### src/rtl/freq_meter_pkg.sv
// Shared constants and types for the frequency meter: pin map, byte-select
// encodings and the layout of the status readout byte.
package freq_meter_pkg;

  localparam int unsigned CNT_W    = 24;
  localparam int unsigned SEQ_W    = 5;
  localparam int unsigned SEL_W    = 2;
  localparam int unsigned BYTE_W   = 8;

  // ui_in bit positions
  localparam int unsigned UI_SIG     = 0;
  localparam int unsigned UI_ACK     = 1;
  localparam int unsigned UI_RUN     = 2;
  localparam int unsigned UI_HOLD    = 5;
  localparam int unsigned UI_SEL_LSB = 6;

  // uio_out bit positions
  localparam int unsigned UIO_VALID = 0;
  localparam int unsigned UIO_OVF   = 1;
  localparam int unsigned UIO_TICK  = 2;
  localparam logic [7:0]  UIO_OE    = 8'h07;

  // Status byte bit positions (must agree with status_t below)
  localparam int unsigned ST_VALID   = 0;
  localparam int unsigned ST_OVF     = 1;
  localparam int unsigned ST_MISSED  = 2;
  localparam int unsigned ST_SEQ_LSB = 3;

  typedef enum logic [SEL_W-1:0] {
    SEL_B0     = 2'b00,
    SEL_B1     = 2'b01,
    SEL_B2     = 2'b10,
    SEL_STATUS = 2'b11
  } sel_e;

  typedef struct packed {
    logic [SEQ_W-1:0] seq;
    logic             missed;
    logic             ovf;
    logic             valid;
  } status_t;

endpackage

### src/rtl/sync_edge_det.sv
// Two-flop synchronizer followed by a previous-sample flop; emits a one-cycle
// pulse on each synchronized rising edge of an asynchronous input.
module sync_edge_det (
  input  logic clk,
  input  logic rst_n,
  input  logic d,
  output logic rise_c
);
  import freq_meter_pkg::*;

  logic s1_q;
  logic s2_q;
  logic prev_q;

  always_ff @(posedge clk) begin
    if (!rst_n) begin
      s1_q   <= 1'b0;
      s2_q   <= 1'b0;
      prev_q <= 1'b0;
    end else begin
      s1_q   <= d;
      s2_q   <= s1_q;
      prev_q <= s2_q;
    end
  end

  assign rise_c = s2_q & ~prev_q;

endmodule

### src/rtl/tt_um_freq_meter_shivam.sv
// Gated edge-rate meter: counts synchronized rising edges over a fixed window
// and latches each window's count for byte-wise host readout.
module tt_um_freq_meter_shivam #(
  parameter int unsigned GATE_CYCLES = 10000,
  parameter int unsigned CNT_W       = 24
) (
  input  logic       clk,
  input  logic       rst_n,
  input  logic [7:0] ui_in,
  output logic [7:0] uo_out,
  input  logic [7:0] uio_in,
  output logic [7:0] uio_out,
  output logic [7:0] uio_oe,
  input  logic       ena
);
  import freq_meter_pkg::*;

  localparam int unsigned G_W    = $clog2(GATE_CYCLES);
  localparam logic [G_W-1:0] G_LAST = G_W'(GATE_CYCLES - 1);

  logic sig_rise_c;
  logic ack_rise_c;
  logic run;
  logic hold;
  sel_e sel;

  assign run  = ui_in[UI_RUN];
  assign hold = ui_in[UI_HOLD];
  assign sel  = sel_e'(ui_in[UI_SEL_LSB +: SEL_W]);

  logic unused_c;
  assign unused_c = ^{ui_in[4:3], uio_in, ena};

  sync_edge_det u_sig_sync (
    .clk    (clk),
    .rst_n  (rst_n),
    .d      (ui_in[UI_SIG]),
    .rise_c (sig_rise_c)
  );

  sync_edge_det u_ack_sync (
    .clk    (clk),
    .rst_n  (rst_n),
    .d      (ui_in[UI_ACK]),
    .rise_c (ack_rise_c)
  );

  logic [G_W-1:0]   g_q, g_d;
  logic [CNT_W-1:0] edge_cnt_q, edge_cnt_d;
  logic             sat_q, sat_d;
  logic [CNT_W-1:0] result_q, result_d;
  logic             ovf_q, ovf_d;
  logic             valid_q, valid_d;
  logic             missed_q, missed_d;
  logic [SEQ_W-1:0] seq_q, seq_d;
  logic             tick_q, tick_d;

  logic             close_c;
  logic             cnt_ovf_c;
  logic             win_sat_c;
  logic [CNT_W-1:0] cnt_sum_c;

  // Saturating count including any pulse arriving this cycle
  always_comb begin
    close_c   = run && (g_q == G_LAST);
    cnt_ovf_c = sig_rise_c && (&edge_cnt_q);
    cnt_sum_c = cnt_ovf_c ? edge_cnt_q : edge_cnt_q + CNT_W'(sig_rise_c);
    win_sat_c = sat_q | cnt_ovf_c;
  end

  // Next-state: gate counter, edge counter, result and flags
  always_comb begin
    g_d        = g_q;
    edge_cnt_d = edge_cnt_q;
    sat_d      = sat_q;
    result_d   = result_q;
    ovf_d      = ovf_q;
    valid_d    = valid_q;
    missed_d   = missed_q;
    seq_d      = seq_q;
    tick_d     = 1'b0;

    if (!run) begin
      g_d        = '0;
      edge_cnt_d = '0;
      sat_d      = 1'b0;
    end else if (close_c) begin
      g_d        = '0;
      edge_cnt_d = '0;
      sat_d      = 1'b0;
      tick_d     = 1'b1;
    end else begin
      g_d        = g_q + G_W'(1);
      edge_cnt_d = cnt_sum_c;
      sat_d      = win_sat_c;
    end

    if (ack_rise_c) begin
      valid_d  = 1'b0;
      missed_d = 1'b0;
    end

    // A close in the same cycle as an ack takes precedence over the clear
    if (close_c) begin
      if (hold) begin
        missed_d = 1'b1;
      end else begin
        result_d = cnt_sum_c;
        ovf_d    = win_sat_c;
        valid_d  = 1'b1;
        seq_d    = seq_q + SEQ_W'(1);
      end
    end
  end

  always_ff @(posedge clk) begin
    if (!rst_n) begin
      g_q        <= '0;
      edge_cnt_q <= '0;
      sat_q      <= 1'b0;
      result_q   <= '0;
      ovf_q      <= 1'b0;
      valid_q    <= 1'b0;
      missed_q   <= 1'b0;
      seq_q      <= '0;
      tick_q     <= 1'b0;
    end else begin
      g_q        <= g_d;
      edge_cnt_q <= edge_cnt_d;
      sat_q      <= sat_d;
      result_q   <= result_d;
      ovf_q      <= ovf_d;
      valid_q    <= valid_d;
      missed_q   <= missed_d;
      seq_q      <= seq_d;
      tick_q     <= tick_d;
    end
  end

  status_t status_c;
  assign status_c = '{seq: seq_q, missed: missed_q, ovf: ovf_q, valid: valid_q};

  // Readout mux follows the select pins in the same cycle
  always_comb begin
    uo_out = '0;
    case (sel)
      SEL_B0:     uo_out = result_q[7:0];
      SEL_B1:     uo_out = result_q[15:8];
      SEL_B2:     uo_out = result_q[23:16];
      SEL_STATUS: uo_out = status_c;
      default:    uo_out = '0;
    endcase
  end

  always_comb begin
    uio_out            = '0;
    uio_out[UIO_VALID] = valid_q;
    uio_out[UIO_OVF]   = ovf_q;
    uio_out[UIO_TICK]  = tick_q;
  end

  assign uio_oe = UIO_OE;

endmodule

### config.mk
export PLATFORM = asap7
export DESIGN_NAME = tt_um_freq_meter_shivam
export DESIGN_NICKNAME = d
export VERILOG_FILES = /design/src/rtl/freq_meter_pkg.sv /design/src/rtl/sync_edge_det.sv /design/src/rtl/tt_um_freq_meter_shivam.sv
export SDC_FILE = /design/constraint.sdc
export NUM_CORES = 1
export LEC_CHECK = 0
export BUFFER_PORTS_ARGS = -buffer_cell BUFx2_ASAP7_75t_R
export CELL_PAD_IN_SITES_DETAIL_PLACEMENT = 0
export CELL_PAD_IN_SITES_GLOBAL_PLACEMENT = 1
export CORE_AREA = 1 1 13.5 10.6
export CORNER = BC
export CTS_CLUSTER_DIAMETER = 10
export DETAILED_ROUTE_END_ITERATION = 16
export DIE_AREA = 0 0 14.5 11.6
export PLACE_DENSITY_LB_ADDON = 0.1
export SYNTH_ARGS = -nofsm -noshare
export SYNTH_HDL_FRONTEND = slang
export SYNTH_HIERARCHICAL = 1
export SYNTH_MINIMUM_KEEP_SIZE = 0
export SYNTH_SLANG_ARGS = --single-unit
### constraint.sdc
# times in ps, capacitances in fF
create_clock -name clk -period 345 [get_ports clk]
set_input_delay 34.5 -clock clk [delete_from_list [all_inputs] [get_ports clk]]
set_output_delay 34.5 -clock clk [all_outputs]
set_load 3 [all_outputs]
After elaboration in Yosys (flattened, before gate mapping)
Index checks and enable logic that the tools add are counted.
{ "op_classes": {"addsub": 3, "eq_ne": 4, "mux": 9, "bitwise": 8, "reduce_logical": 7} }
{ "op_table": {"columns": ["op", "n"], "rows": [
  ["$pmux 8 s4", 1],
  ["$add 24x1->24", 1],
  ["$mux 24", 1],
  ["$reduce_and 24->1", 1],
  ["$add 14x1->14 const B", 1],
  ["$eq 14x14->1 const B", 1],
  ["$mux 1", 7],
  ["$add 5x1->5 const B", 1],
  ["$not 1->1", 5],
  ["$eq 2x2->1 const B", 2],
  ["$reduce_and 2->1", 2],
  ["$reduce_or 3->1", 1],
  ["$and 1x1->1", 2],
  ["$eq 2x1->1 const B", 1],
  ["$logic_and 1x1->1", 2],
  ["$logic_not 2->1", 1],
  ["$or 1x1->1", 1]
]} }
{ "word_totals": {"ff_bits": 78, "in_bits": 19, "out_inout_bits": 24, "wordCells": 46} }

Depth between registers and ports, before layout
Gate-level depths: netlist of the first run.
{ "logic_depth": {"depth_word": 5, "depth_mapped": 8, "ltp_nobuf": 7} }

Hierarchy
Netlist of the first run, hierarchy kept.
{ "modules_own_cells": {"columns": ["mod", "instances", "cells_each", "area_each_um2", "seq_area_each_um2"], "rows": [
  ["tt_um_freq_meter_shivam", 1, 408, 54.252, 20.995],
  ["sync_edge_det", 2, 9, 1.560, 0.875]
]} }

Worst setup path after synthesis of the first run
No wires, ideal clock.
{ "synth_path": {"kind": "register to register", "startpoint": "register u_sig_sync.s2_q", "endpoint": "register result_q[22]", "setup_ps": 15.2, "t_arrival_ps": 206.5, "required_time_ps": 329.8, "slack_ps": 123.4, "stages_incl_launch_ff": 9, "path_buffers": 1, "period_less_slack_ps": 221.6, "cell_sequence": "DFFHQNx1 > INVx2 > AND2x4 > INVx1 > OR4x1 > BUFx6f > OR5x1 > XOR2x2 > OA211x2"} }
{ "synth_via": {"elab_chain_len": 3, "elab_cells_between_ends": 4, "classes_between": "add/sub (1); mux (1); bitwise (1); reduce/logical (1)"} }
{ "synth_lines": {"columns": ["element", "line_no", "rtl"], "rows": [
  ["from (decl)", "sync_edge_det.sv:12", "logic s2_q;"],
  ["from (signal assigned)", "sync_edge_det.sv:22", "s2_q <= s1_q;"],
  ["$and 1x1->1 *", "sync_edge_det.sv:27", "assign rise_c = s2_q & ~prev_q;"],
  ["net sig_rise_c", "tt_um_freq_meter_shivam.sv:21", "logic sig_rise_c;"],
  ["$add 24x1->24 or $logic_and 1x1->1 (tied branches)", "tt_um_freq_meter_shivam.sv:67, tt_um_freq_meter_shivam.sv:66", null],
  ["$mux 24 *", "tt_um_freq_meter_shivam.sv:67", "cnt_sum_c = cnt_ovf_c ? edge_cnt_q : edge_cnt_q + CNT_W'(sig_rise_c);"],
  ["to (signal assigned)", "tt_um_freq_meter_shivam.sv:131", "result_q <= result_d;"],
  ["to (decl)", "tt_um_freq_meter_shivam.sv:51", "logic [CNT_W-1:0] result_q, result_d;"]
]} }
The timed path passes the listed nets; every way through them passes the cells marked *.
A chain may end at the register's enable or synchronous reset.

Final worst setup path of the first run
{ "layout_path": {"startpoint": "register g_q[0]", "endpoint": "register result_q[21]"} }
{ "layout_via": {"elab_chain_len": 3} }
{ "layout_lines": {"columns": ["element", "line_no", "rtl"], "rows": [
  ["from (decl)", "tt_um_freq_meter_shivam.sv:48", "logic [G_W-1:0] g_q, g_d;"],
  ["from (signal assigned)", "tt_um_freq_meter_shivam.sv:128", "g_q <= g_d;"],
  ["$eq 14x14->1", "tt_um_freq_meter_shivam.sv:65", "close_c = run && (g_q == G_LAST);"],
  ["$logic_and 1x1->1", "tt_um_freq_meter_shivam.sv:65", null],
  ["$reduce_and 2->1 (no line)", null, null]
]} }
Every way passes these cells.

==> flow_summary.json, run 1 <==
{
  "cts-resized-gates": 0,
  "die_h_um": 11.6,
  "first_global_vias": 3286,
  "p_int_w": 0.000539,
  "dominantRegCellSynth": "DFFHQNx1",
  "maxSlewHeadroom": 0.602,
  "vias": 3641,
  "ir_drop_mv": 3.81,
  "totalWireLength_mm": 1.01,
  "cap_violations": 0,
  "multi_input_comb_area_sq_um": 30.1,
  "synth_comb_area_leader": "simple AND/OR/NAND/NOR gates",
  "grt_first_pass_wirelength_mm": 1.63,
  "ys_types": 39,
  "via_per_inst": 7.17,
  "status": "finished clean",
  "power_leakage_nw": 39.9,
  "setup_violations": 0,
  "place.detailed.hpwl_um": 724,
  "cts_tree": "built",
  "finalCritPeriodShare": 0.766,
  "sw_frac_of_total": 0.212,
  "synth-compound-area-share": 0.182,
  "layout-drive-gt1-share": 0.347,
  "rsz0062_at_grt": "no",
  "clk-insertion-delay-late_ps": 48,
  "fin_skew_ps": 3.61,
  "crit_path_cell_trace": "OR4x1, OR2x2, OR3x1, BUFx3, OAI21x1, AO22x2",
  "syn_area_sq_um": 57.4,
  "drt_iter0_drc": 89,
  "synth_xor_area_frac": 0.0618,
  "worst-endpoint-arrival_ps": 304,
  "combPwrFrac": 0.044,
  "maxSlewViolCount": 0,
  "grt_remaining_overflow": 0,
  "ant_nets": 0,
  "clock_path_buffers": 2,
  "post-cts-setup-buffers": 0,
  "ys_warn_count": 34,
  "yosys.area_share.simple": 0.281,
  "numCtsBuffers": 9,
  "final-hold-violation-count": 0,
  "tightest_slew_ps": 127,
  "max_freq_mhz": 3780,
  "p_per_area_mw_per_mm2": 11200,
  "setup.worst_path.start_class": "flip-flop",
  "num-fill-cells": 637,
  "area_growth_pct": 6.35,
  "synth_seq_area_share": 0.396,
  "die_w_um": 14.5,
  "core_area_sq_um": 118,
  "fp.dieArea_sq_um": 168,
  "ys_ff_latch": 78,
  "ff_latch_area_sq_um": 22.7,
  "yosys.area_share.adder": 0,
  "slowest_stage": "OR3x1",
  "routabilityCongestion": 0.544,
  "slowest_delay_ps": 58,
  "drc": 0,
  "switching_power_w": 0.000145,
  "most-common-layout-cells": "78 x DFFHQNx1, 46 x NAND2x1, 27 x OA211x2",
  "finalPower_w": 0.000684,
  "rows": 35,
  "grt_max_degree": 40,
  "async_reset_ff_frac": 0,
  "p_seq_frac": 0.499,
  "path_max_fanout": 15,
  "critPathKind": "reg2reg",
  "hold_path_class": "in2reg",
  "syn_inst": 426,
  "post_drt_wl_per_cell_um": 1.99,
  "start_util": 0.487,
  "cts-root-buf": "BUFx4",
  "path_clk_slew_ps": 19,
  "layout_commonest_cell": "DFFHQNx1",
  "end_kind": "flip-flop",
  "htree_levels": 3,
  "syn_area_per_cell_sq_um": 0.135,
  "num_io_pins": 43,
  "synthTopCellsByArea": "DFFHQNx1 40%, NAND2x1 7.0%, OA211x2 5.5%",
  "p_clk_frac": 0.457,
  "grt.total_usage": 0.0756,
  "antennaDiodeCount": 0,
  "cts_sinks": 78,
  "required_ps": 385,
  "finalSetupTns_ps": 0,
  "yosysTopAreaCellShare": 0.396,
  "nNetsFinal": 452,
  "netlist.top_cell.by_area": "DFFHQNx1",
  "min_period_ps": 264,
  "drt-pass1-iter-count": 3,
  "portBuffers": 18
}
==> layer usage <==
metal / wire length [um] / global-route usage / share of wire
M7: 0 / 0 / 0
M6: 0 / 0 / 0
M5: 20 / 0.0171 / 0.020
M4: 68 / 0.0270 / 0.067
M3: 444 / 0.133 / 0.44
M2: 479 / 0.194 / 0.47
==> metrics by stage <==
step | instance area [sq um] | setup WS, ps | utilization | std cells | hold slack, ps
after floorplan | 57.9 | 123 | - | 437 | 35.6
after global placement | 58.3 | 81.5 | 0.495 | 490 | 42.6
after detailed placement | 58.3 | 80.8 | 0.495 | 490 | 42.6
after CTS | 61.0 | 82.1 | 0.518 | 508 | 6.62
after global routing | 61.0 | 71.1 | 0.518 | 508 | 5.57
final | 61.0 | 80.6 | 0.518 | 508 | 7.78
==> synthesized netlist by cell type (9+ instances only) <==
cell and count:
INVx1 26, AND2x2 17, NAND2x1 46, DFFHQNx1 78
OR5x1 10, AND3x1 14, OA21x2 17, OA211x2 27
OR2x2 9, OR4x1 22, OR3x1 21, AO21x1 25
BUFx2 28, NOR2x1 13, XOR2x2 16
==> critical path: cells and delay by family, from the launching register on <==
| family | cells | cell delay, ps |
|---|---|---|
| flops | 1 | 51 |
| compound gates | 2 | 30 |
| buf+inv | 1 | 35 |
| simple gates | 3 | 131 |
==> power groups by stage <==
| stage | logic (W) | registers (W) | clock network (W) |
|---|---|---|---|
| finish | 0.0000302 | 0.000342 | 0.000312 |
| global route | 0.0000319 | 0.000341 | 0.000326 |
| CTS | 0.0000304 | 0.000342 | 0.000317 |
| detailed placement | 0.0000299 | 0.000355 | 0 |
| global placement | 0.0000297 | 0.000355 | 0 |
| floorplan | 0.0000280 | 0.000355 | 0 |
==> kinds of logic after synthesis <==
| kind of cell | count (synthesis) |
|---|---|
| xor+xnor | 22 |
| simple gates | 167 |
| flops | 78 |
| other cells | 2 |
| buf+inv | 66 |
| compound gates | 91 |
==> timing repair <==
action | CTS | global route
hold buffers | 2 | 0
setup endpoints to repair | 0 | 0
hold endpoints to repair | 2 | 0
==> sequential cells by signal, indices dropped and copies added (netlist names) <==
register,count
edge_cnt_q,24
g_q,14
missed_q,1
ovf_q,1
result_q,24
sat_q,1
seq_q,5
tick_q,1
u_ack_sync/prev_q,1
u_ack_sync/s1_q,1
u_ack_sync/s2_q,1
u_sig_sync/prev_q,1
u_sig_sync/s1_q,1
u_sig_sync/s2_q,1
valid_q,1
==> final timing paths <==
| check | from | to | slack [ps] | depth (start not counted) |
|---|---|---|---|---|
| max | g_q[0]$_SDFF_PP0_ | result_q[21]$_SDFFE_PN0P_ | 81 | 6 |
| min | ui_in[1] | u_ack_sync/s1_q$_SDFF_PN0_ | 8 | 3 |
| max reg2reg | g_q[0]$_SDFF_PP0_ | result_q[21]$_SDFFE_PN0P_ | 81 | 6 |
| min reg2reg | u_ack_sync/s1_q$_SDFF_PN0_ | u_ack_sync/s2_q$_SDFF_PN0_ | 42 | 2 |
==> area by class of cell <==
cell class                      instances  share of cell area
Clock buffer                           14              0.0389
Multi-Input combinational cell        280               0.493
Inverter                               28              0.0205
Tie cell                               13             0.00932
Tap cell                               70              0.0335
Sequential cell                        78               0.373
Timing Repair Buffer                   23              0.0292
Clock inverter                          2             0.00239
Note: power is estimated with default switching activity, not from simulation.
==> run 2: changes to the inputs <==
ABC_AREA = 1   (was not set)
CORE_AREA = 1 1 15.7 12.3   (was 1 1 13.5 10.6)
DIE_AREA = 0 0 16.7 13.3   (was 0 0 14.5 11.6)
clock period = 219 ps   (was 345 ps; I/O delays follow)
==> run 2 against run 1 <==
Net effect:
- total power grew 64%
- sequential share of layout area shrank 7.4 points
- cell count grew 34%
- utilization shrank 4.8 points
- maximum frequency grew 31%
- global-route usage shrank 0.21 points
- clock power grew 72%
- routed wire length grew 26%
- sequential power grew 57%
- register-to-register slack lost 63 ps
==> flow_summary.json, run 2 <==
{
  "cts_sinks": 78,
  "synth_most_common_cell": "NOR2x1",
  "r2r_start": "u_sig_sync/s2_q$_SDFF_PN0_",
  "grt_max_degree": 20,
  "tightest_slew_ps": 98.7,
  "reg2reg_slack_ps": 18,
  "most-common-layout-cells": "102 x NOR2x1, 78 x DFFHQNx1, 69 x INVx1",
  "finalCritPeriodShare": 0.919,
  "drt_iter0_drc": 41,
  "ys_top_cells_by_count": "102 x NOR2x1, 78 x DFFHQNx1, 69 x INVx1",
  "synthTopCellsByArea": "DFFHQNx1 33%, NOR2x1 13%, NAND2x1 6.8%",
  "fp.dieArea_sq_um": 222,
  "max_freq_mhz": 4970,
  "routabilityCongestion": 0.559,
  "first_global_vias": 3985,
  "rsz0062_at_grt": "no",
  "hold_start": "ui_in[1]",
  "ys_ff_latch": 78,
  "required_ps": 257,
  "fin_skew_ps": 3.57,
  "critPathBufInv": 1,
  "vias": 4217,
  "clk-insertion-delay-late_ps": 49,
  "crit_path_end": "result_q[16]$_SDFFE_PN0P_",
  "cp.depth": 8,
  "drt-pass1-iter-count": 3,
  "synth_seq_area_share": 0.334,
  "totalWireLength_mm": 1.28,
  "p_per_area_mw_per_mm2": 14700,
  "cap_violations": 0,
  "layout_setup_ws_ps": 17.7,
  "path_max_fanout": 5,
  "ant_nets": 0,
  "grt.total_usage": 0.0735,
  "grt_first_pass_wirelength_mm": 2.05,
  "ys_warn_count": 34,
  "cts-root-buf": "BUFx4",
  "place.detailed.hpwl_mm": 1.03,
  "setup_violations": 0,
  "startpoint": "u_sig_sync/s2_q$_SDFF_PN0_",
  "layout_commonest_cell": "NOR2x1",
  "core_area_sq_um": 162,
  "grt_remaining_overflow": 0,
  "clock_path_buffers": 2,
  "syn_area_sq_um": 68.1,
  "die_w_um": 16.7,
  "critPathKind": "reg2reg",
  "syn_inst": 542,
  "rows": 41,
  "reg_top3": "edge_cnt_q: 24 flops, result_q: 24 flops, g_q: 14 flops",
  "portBuffers": 18,
  "crit_path_cell_trace": "NOR2x1, INVx2, NOR2x2, NAND3x2, NOR2x1, NAND2x1, AOI21x1, AOI21x1",
  "yosysTopAreaCellShare": 0.334,
  "hold_path_class": "in2reg",
  "async_reset_ff_frac": 0,
  "area_growth_pct": 11.7,
  "end_kind": "flip-flop",
  "num_io_pins": 43,
  "htree_levels": 3,
  "maxSlewHeadroom": 0.691,
  "numCtsBuffers": 9,
  "ys_types": 36,
  "slowest_stage": "DFFHQNx1",
  "r2r-end": "result_q[16]$_SDFFE_PN0P_",
  "slowest_delay_ps": 42,
  "drc": 0,
  "via_per_inst": 6.17,
  "antennaDiodeCount": 0,
  "reg2reg_depth": 8,
  "netlist.top_cell.by_area": "DFFHQNx1",
  "preCtsSetupSlack_ps": 16.4,
  "cts_tree": "built",
  "setup.worst_path.start_class": "flip-flop",
  "nNetsFinal": 615,
  "start_util": 0.421,
  "finalSetupTns_ps": 0,
  "cts-resized-gates": 0,
  "ir_drop_mv": 5.04,
  "worst-endpoint-arrival_ps": 239,
  "status": "finished clean",
  "critPathTopFamily": "simple AND/OR/NAND/NOR gates",
  "path_clk_slew_ps": 19,
  "maxSlewViolCount": 0,
  "syn_area_per_cell_sq_um": 0.126,
  "power_leakage_nw": 47.7,
  "layout-drive-gt1-share": 0.258,
  "die_h_um": 13.3,
  "final-hold-violation-count": 0,
  "post_drt_wl_per_cell_um": 1.87,
  "min_period_ps": 201,
  "dominantRegCellSynth": "DFFHQNx1"
}
-- run 2: where the power goes --
| part | leakage (nW) | total, W | internal [W] | switching [W] |
|---|---|---|---|---|
| Clock | 2.50 | 0.000536 | 0.000320 | 0.000216 |
| Combinational | 32.3 | 0.0000492 | 0.0000138 | 0.0000354 |
| Sequential | 12.9 | 0.000537 | 0.000535 | 0.00000223 |
| Total | 47.7 | 0.00112 | 0.000869 | 0.000254 |
-- run 2: logic make-up (layout without fill, tap and decap cells) --
logic type / Yosys count / in the layout / synth area share
compound gates: 99 / 99 / 0.167
xor+xnor: 15 / 15 / 0.0355
buf+inv: 106 / 154 / 0.0933
flops: 78 / 78 / 0.334
other cells: 2 / 13 / 0.00128
simple gates: 242 / 242 / 0.369
-- run 2: how the worst min path moves through the flow --
stage | endpoint | slack [ps] | cells after the start
finish | u_ack_sync/s1_q$_SDFF_PN0_ | 7 | 4
global route | u_ack_sync/s1_q$_SDFF_PN0_ | 4 | 4
CTS | u_ack_sync/s1_q$_SDFF_PN0_ | 5 | 4
detailed placement | u_sig_sync/s1_q$_SDFF_PN0_ | 35 | 2
global placement | u_ack_sync/s1_q$_SDFF_PN0_ | 35 | 2
floorplan | u_ack_sync/prev_q$_SDFF_PN0_ | 21 | 2
-- run 2: timing repair --
| action | CTS | global route |
|---|---|---|
| setup buffers | 0 | 0 |
| endpoints found under the hold margin | 10 | 0 |
| endpoints found under the setup margin | 0 | 0 |
| hold buffers | 8 | 0 |
-- run 2: cell type report --
type | instances | area (sq um)
fill | 872 | 85.8
multi-input combinational | 356 | 39.0
sequential | 78 | 22.7
timing repair buffer | 62 | 5.22
inverter | 76 | 3.53
clock buffer | 13 | 2.46
tap | 82 | 2.39
tie | 13 | 0.569
clock inverter | 3 | 0.277
-- run 2: stage by stage --
| stage | power [W] | hold slack [ps] | cells | utilization | instance area (sq um) |
|---|---|---|---|---|---|
| 3_5_place_dp | 0.000605 | 35.3 | 659 | 0.450 | 72.8 |
| 6_report | 0.00112 | 6.57 | 683 | 0.470 | 76.2 |
| 2_1_floorplan | 0.000603 | 20.7 | 553 | - | 68.6 |
| 3_3_place_gp | 0.000605 | 35.3 | 659 | 0.450 | 72.8 |
| 4_1_cts | 0.00113 | 4.64 | 683 | 0.470 | 76.2 |
| 5_1_grt | 0.00115 | 3.62 | 683 | 0.470 | 76.2 |
-- run 2: routing by layer --
layer,share of wire,routed length [um],track usage
M6,0,0,0
M3,0.43,555,0.129
M4,0.065,83,0.0244
M7,0,0,0
M2,0.48,619,0.193
M5,0.015,19,0.0145
-- run 2: worst reg2reg max path: stages, from the launching register on --
cell and delay, ps:
DFFHQNx1 42, NOR2x1 18, INVx2 17, NOR2x2 19, NAND3x2 21, NOR2x1 26, NAND2x1 21, AOI21x1 16
AOI21x1 11
==> run 3: changes to the inputs <==
MAX_ROUTING_LAYER = M5   (was not set)
==> run 3 against run 2 <==
Net effect:
- critical path depth is the same
- hold slack gained 1.7 ps
- clock power is essentially flat
- design area shrank 0.17%
- total power shrank 0.19%
- critical path type unchanged
- flip-flop and latch count is the same
- worst setup slack lost 0.86 ps
- sequential power is essentially flat
- clock-buffer cell count is the same
- sequential share of layout area grew 0.052 points
- global-route usage grew 2.2 points
- first-iteration DRC count shrank 2.4%
- largest power group unchanged
==> flow_summary.json, run 3 (synthesis gave the netlist of run 2 again) <==
{
  "clk-insertion-delay-late_ps": 49,
  "slowest_delay_ps": 43,
  "reg2reg_depth": 8,
  "clock_path_buffers": 2,
  "cts_tree": "built",
  "htree_levels": 3,
  "required_ps": 258,
  "maxSlewHeadroom": 0.696,
  "die_w_um": 16.7,
  "startpoint": "u_sig_sync/s2_q$_SDFF_PN0_",
  "worst-endpoint-arrival_ps": 241,
  "path_clk_slew_ps": 20,
  "wl_m2_um": 645,
  "antennaDiodeCount": 0,
  "status": "finished clean",
  "num-fill-cells": 842,
  "reg2reg_slack_ps": 17,
  "end_kind": "flip-flop",
  "p_per_area_mw_per_mm2": 14700,
  "num_io_pins": 43,
  "start_util": 0.421,
  "cts_sinks": 78,
  "place_area_sq_um": 72.6,
  "finalInstanceArea_sq_um": 76.0,
  "grt.total_usage": 0.0954,
  "layout-drive-gt1-share": 0.258,
  "critPathKind": "reg2reg",
  "r2r_start": "u_sig_sync/s2_q$_SDFF_PN0_",
  "drt_iter0_drc": 40,
  "hold_end": "u_sig_sync/prev_q$_SDFF_PN0_",
  "setup.worst_path.start_class": "flip-flop",
  "maxSlewViolCount": 0,
  "area_growth_pct": 11.6,
  "rsz0062_at_grt": "no",
  "whs_path_depth": 4,
  "hold_path_class": "in2reg",
  "grt_first_pass_wirelength_mm": 2.03,
  "drc": 0,
  "final-hold-violation-count": 0,
  "grt_max_degree": 20,
  "power_leakage_nw": 47.4,
  "post_drt_wl_per_cell_um": 1.86,
  "slowest_stage": "DFFHQNx1",
  "vias": 4218,
  "post-cts-setup-buffers": 0,
  "numCtsBuffers": 9,
  "routabilityCongestion": 0.625,
  "path_max_fanout": 4,
  "via_per_inst": 6.18,
  "ant_nets": 0,
  "dr_wl_m3_um": 547,
  "layout_commonest_cell": "NOR2x1",
  "finalSetupTns_ps": 0,
  "wl_m4_um": 60,
  "cap_violations": 0,
  "hold_start": "rst_n",
  "grt_remaining_overflow": 0,
  "core_area_sq_um": 162,
  "tightest_slew_ps": 97.4,
  "highest-signal-layer": "M5",
  "reg_top3": "edge_cnt_q: 24 flops, result_q: 24 flops, g_q: 14 flops",
  "setup_violations": 0,
  "portBuffers": 18,
  "most-common-layout-cells": "102 x NOR2x1, 78 x DFFHQNx1, 69 x INVx1",
  "totalWireLength_mm": 1.27,
  "nNetsFinal": 615,
  "crit_path_cell_trace": "NOR2x1, INVx2, NOR2x2, NAND2x1, NOR2x1, NAND3x1, AOI21x1, AOI21x1",
  "die_h_um": 13.3,
  "first_global_vias": 4006,
  "place.detailed.hpwl_mm": 1.02,
  "ir_drop_mv": 6.75,
  "rows": 41,
  "r2r-end": "result_q[22]$_SDFFE_PN0P_",
  "finalCritPeriodShare": 0.923,
  "fp.dieArea_sq_um": 222,
  "max_freq_mhz": 4950,
  "min_period_ps": 202,
  "drt-pass1-iter-count": 7,
  "fin_skew_ps": 3.70,
  "cts-root-buf": "BUFx4"
}
==> run 3: how the worst max path moves through the flow <==
stage	endpoint	cells past startpoint
floorplan	result_q[22]$_SDFFE_PN0P_	8
CTS	result_q[22]$_SDFFE_PN0P_	8
finish	result_q[22]$_SDFFE_PN0P_	8
global route	result_q[22]$_SDFFE_PN0P_	8
detailed placement	edge_cnt_q[17]$_SDFF_PP0_	9
global placement	edge_cnt_q[17]$_SDFF_PP0_	9
==> run 3: area by class of cell <==
| type | instances | area (sq um) | area share |
|---|---|---|---|
| clock buffer | 13 | 2.46 | 0.0324 |
| tie | 13 | 0.569 | 0.00748 |
| timing repair buffer | 62 | 5.09 | 0.0669 |
| sequential | 78 | 22.7 | 0.299 |
| multi-input combinational | 356 | 39.0 | 0.512 |
| clock inverter | 3 | 0.277 | 0.00364 |
| inverter | 76 | 3.53 | 0.0464 |
| tap | 82 | 2.39 | 0.0315 |
==> run 3: what timing repair did <==
item | 4_1_cts | 5_1_grt
hold endpoints to repair | 10 | 0
resized for setup | 0 | 0
hold buffers | 9 | 0
==> run 3: power by group <==
group          internal (W)   total, W  switching (W)
combinational     0.0000141  0.0000495      0.0000355
sequential         0.000535   0.000538     0.00000223
clock              0.000320   0.000533       0.000214
total              0.000869    0.00112       0.000251
==> run 3: metrics by stage <==
| step | power (W) | instances | hold slack, ps | setup WS (ps) | util |
|---|---|---|---|---|---|
| 2_1_floorplan | 0.000603 | 553 | 20.7 | 17.3 | - |
| 3_3_place_gp | 0.000605 | 658 | 35.4 | 17.1 | 0.448 |
| 3_5_place_dp | 0.000605 | 658 | 35.5 | 16.1 | 0.448 |
| 4_1_cts | 0.00113 | 683 | 6.82 | 16.7 | 0.469 |
| 5_1_grt | 0.00114 | 683 | 6.12 | 6.58 | 0.469 |
| 6_report | 0.00112 | 683 | 8.23 | 16.8 | 0.469 |
==> run 3: worst max-delay path: cells and delay by family (launching register included) <==
family          cells  cell delay [ps]
simple gates        5               98
flops               1               43
buf+inv             1               16
compound gates      2               32
==> run 3: routing by layer <==
layer	vias to the layer above	track usage
M7	-	-
M6	0	-
M5	0	0.0145
M4	22	0.0230
M3	126	0.129
M2	2287	0.193
M1	1783	-
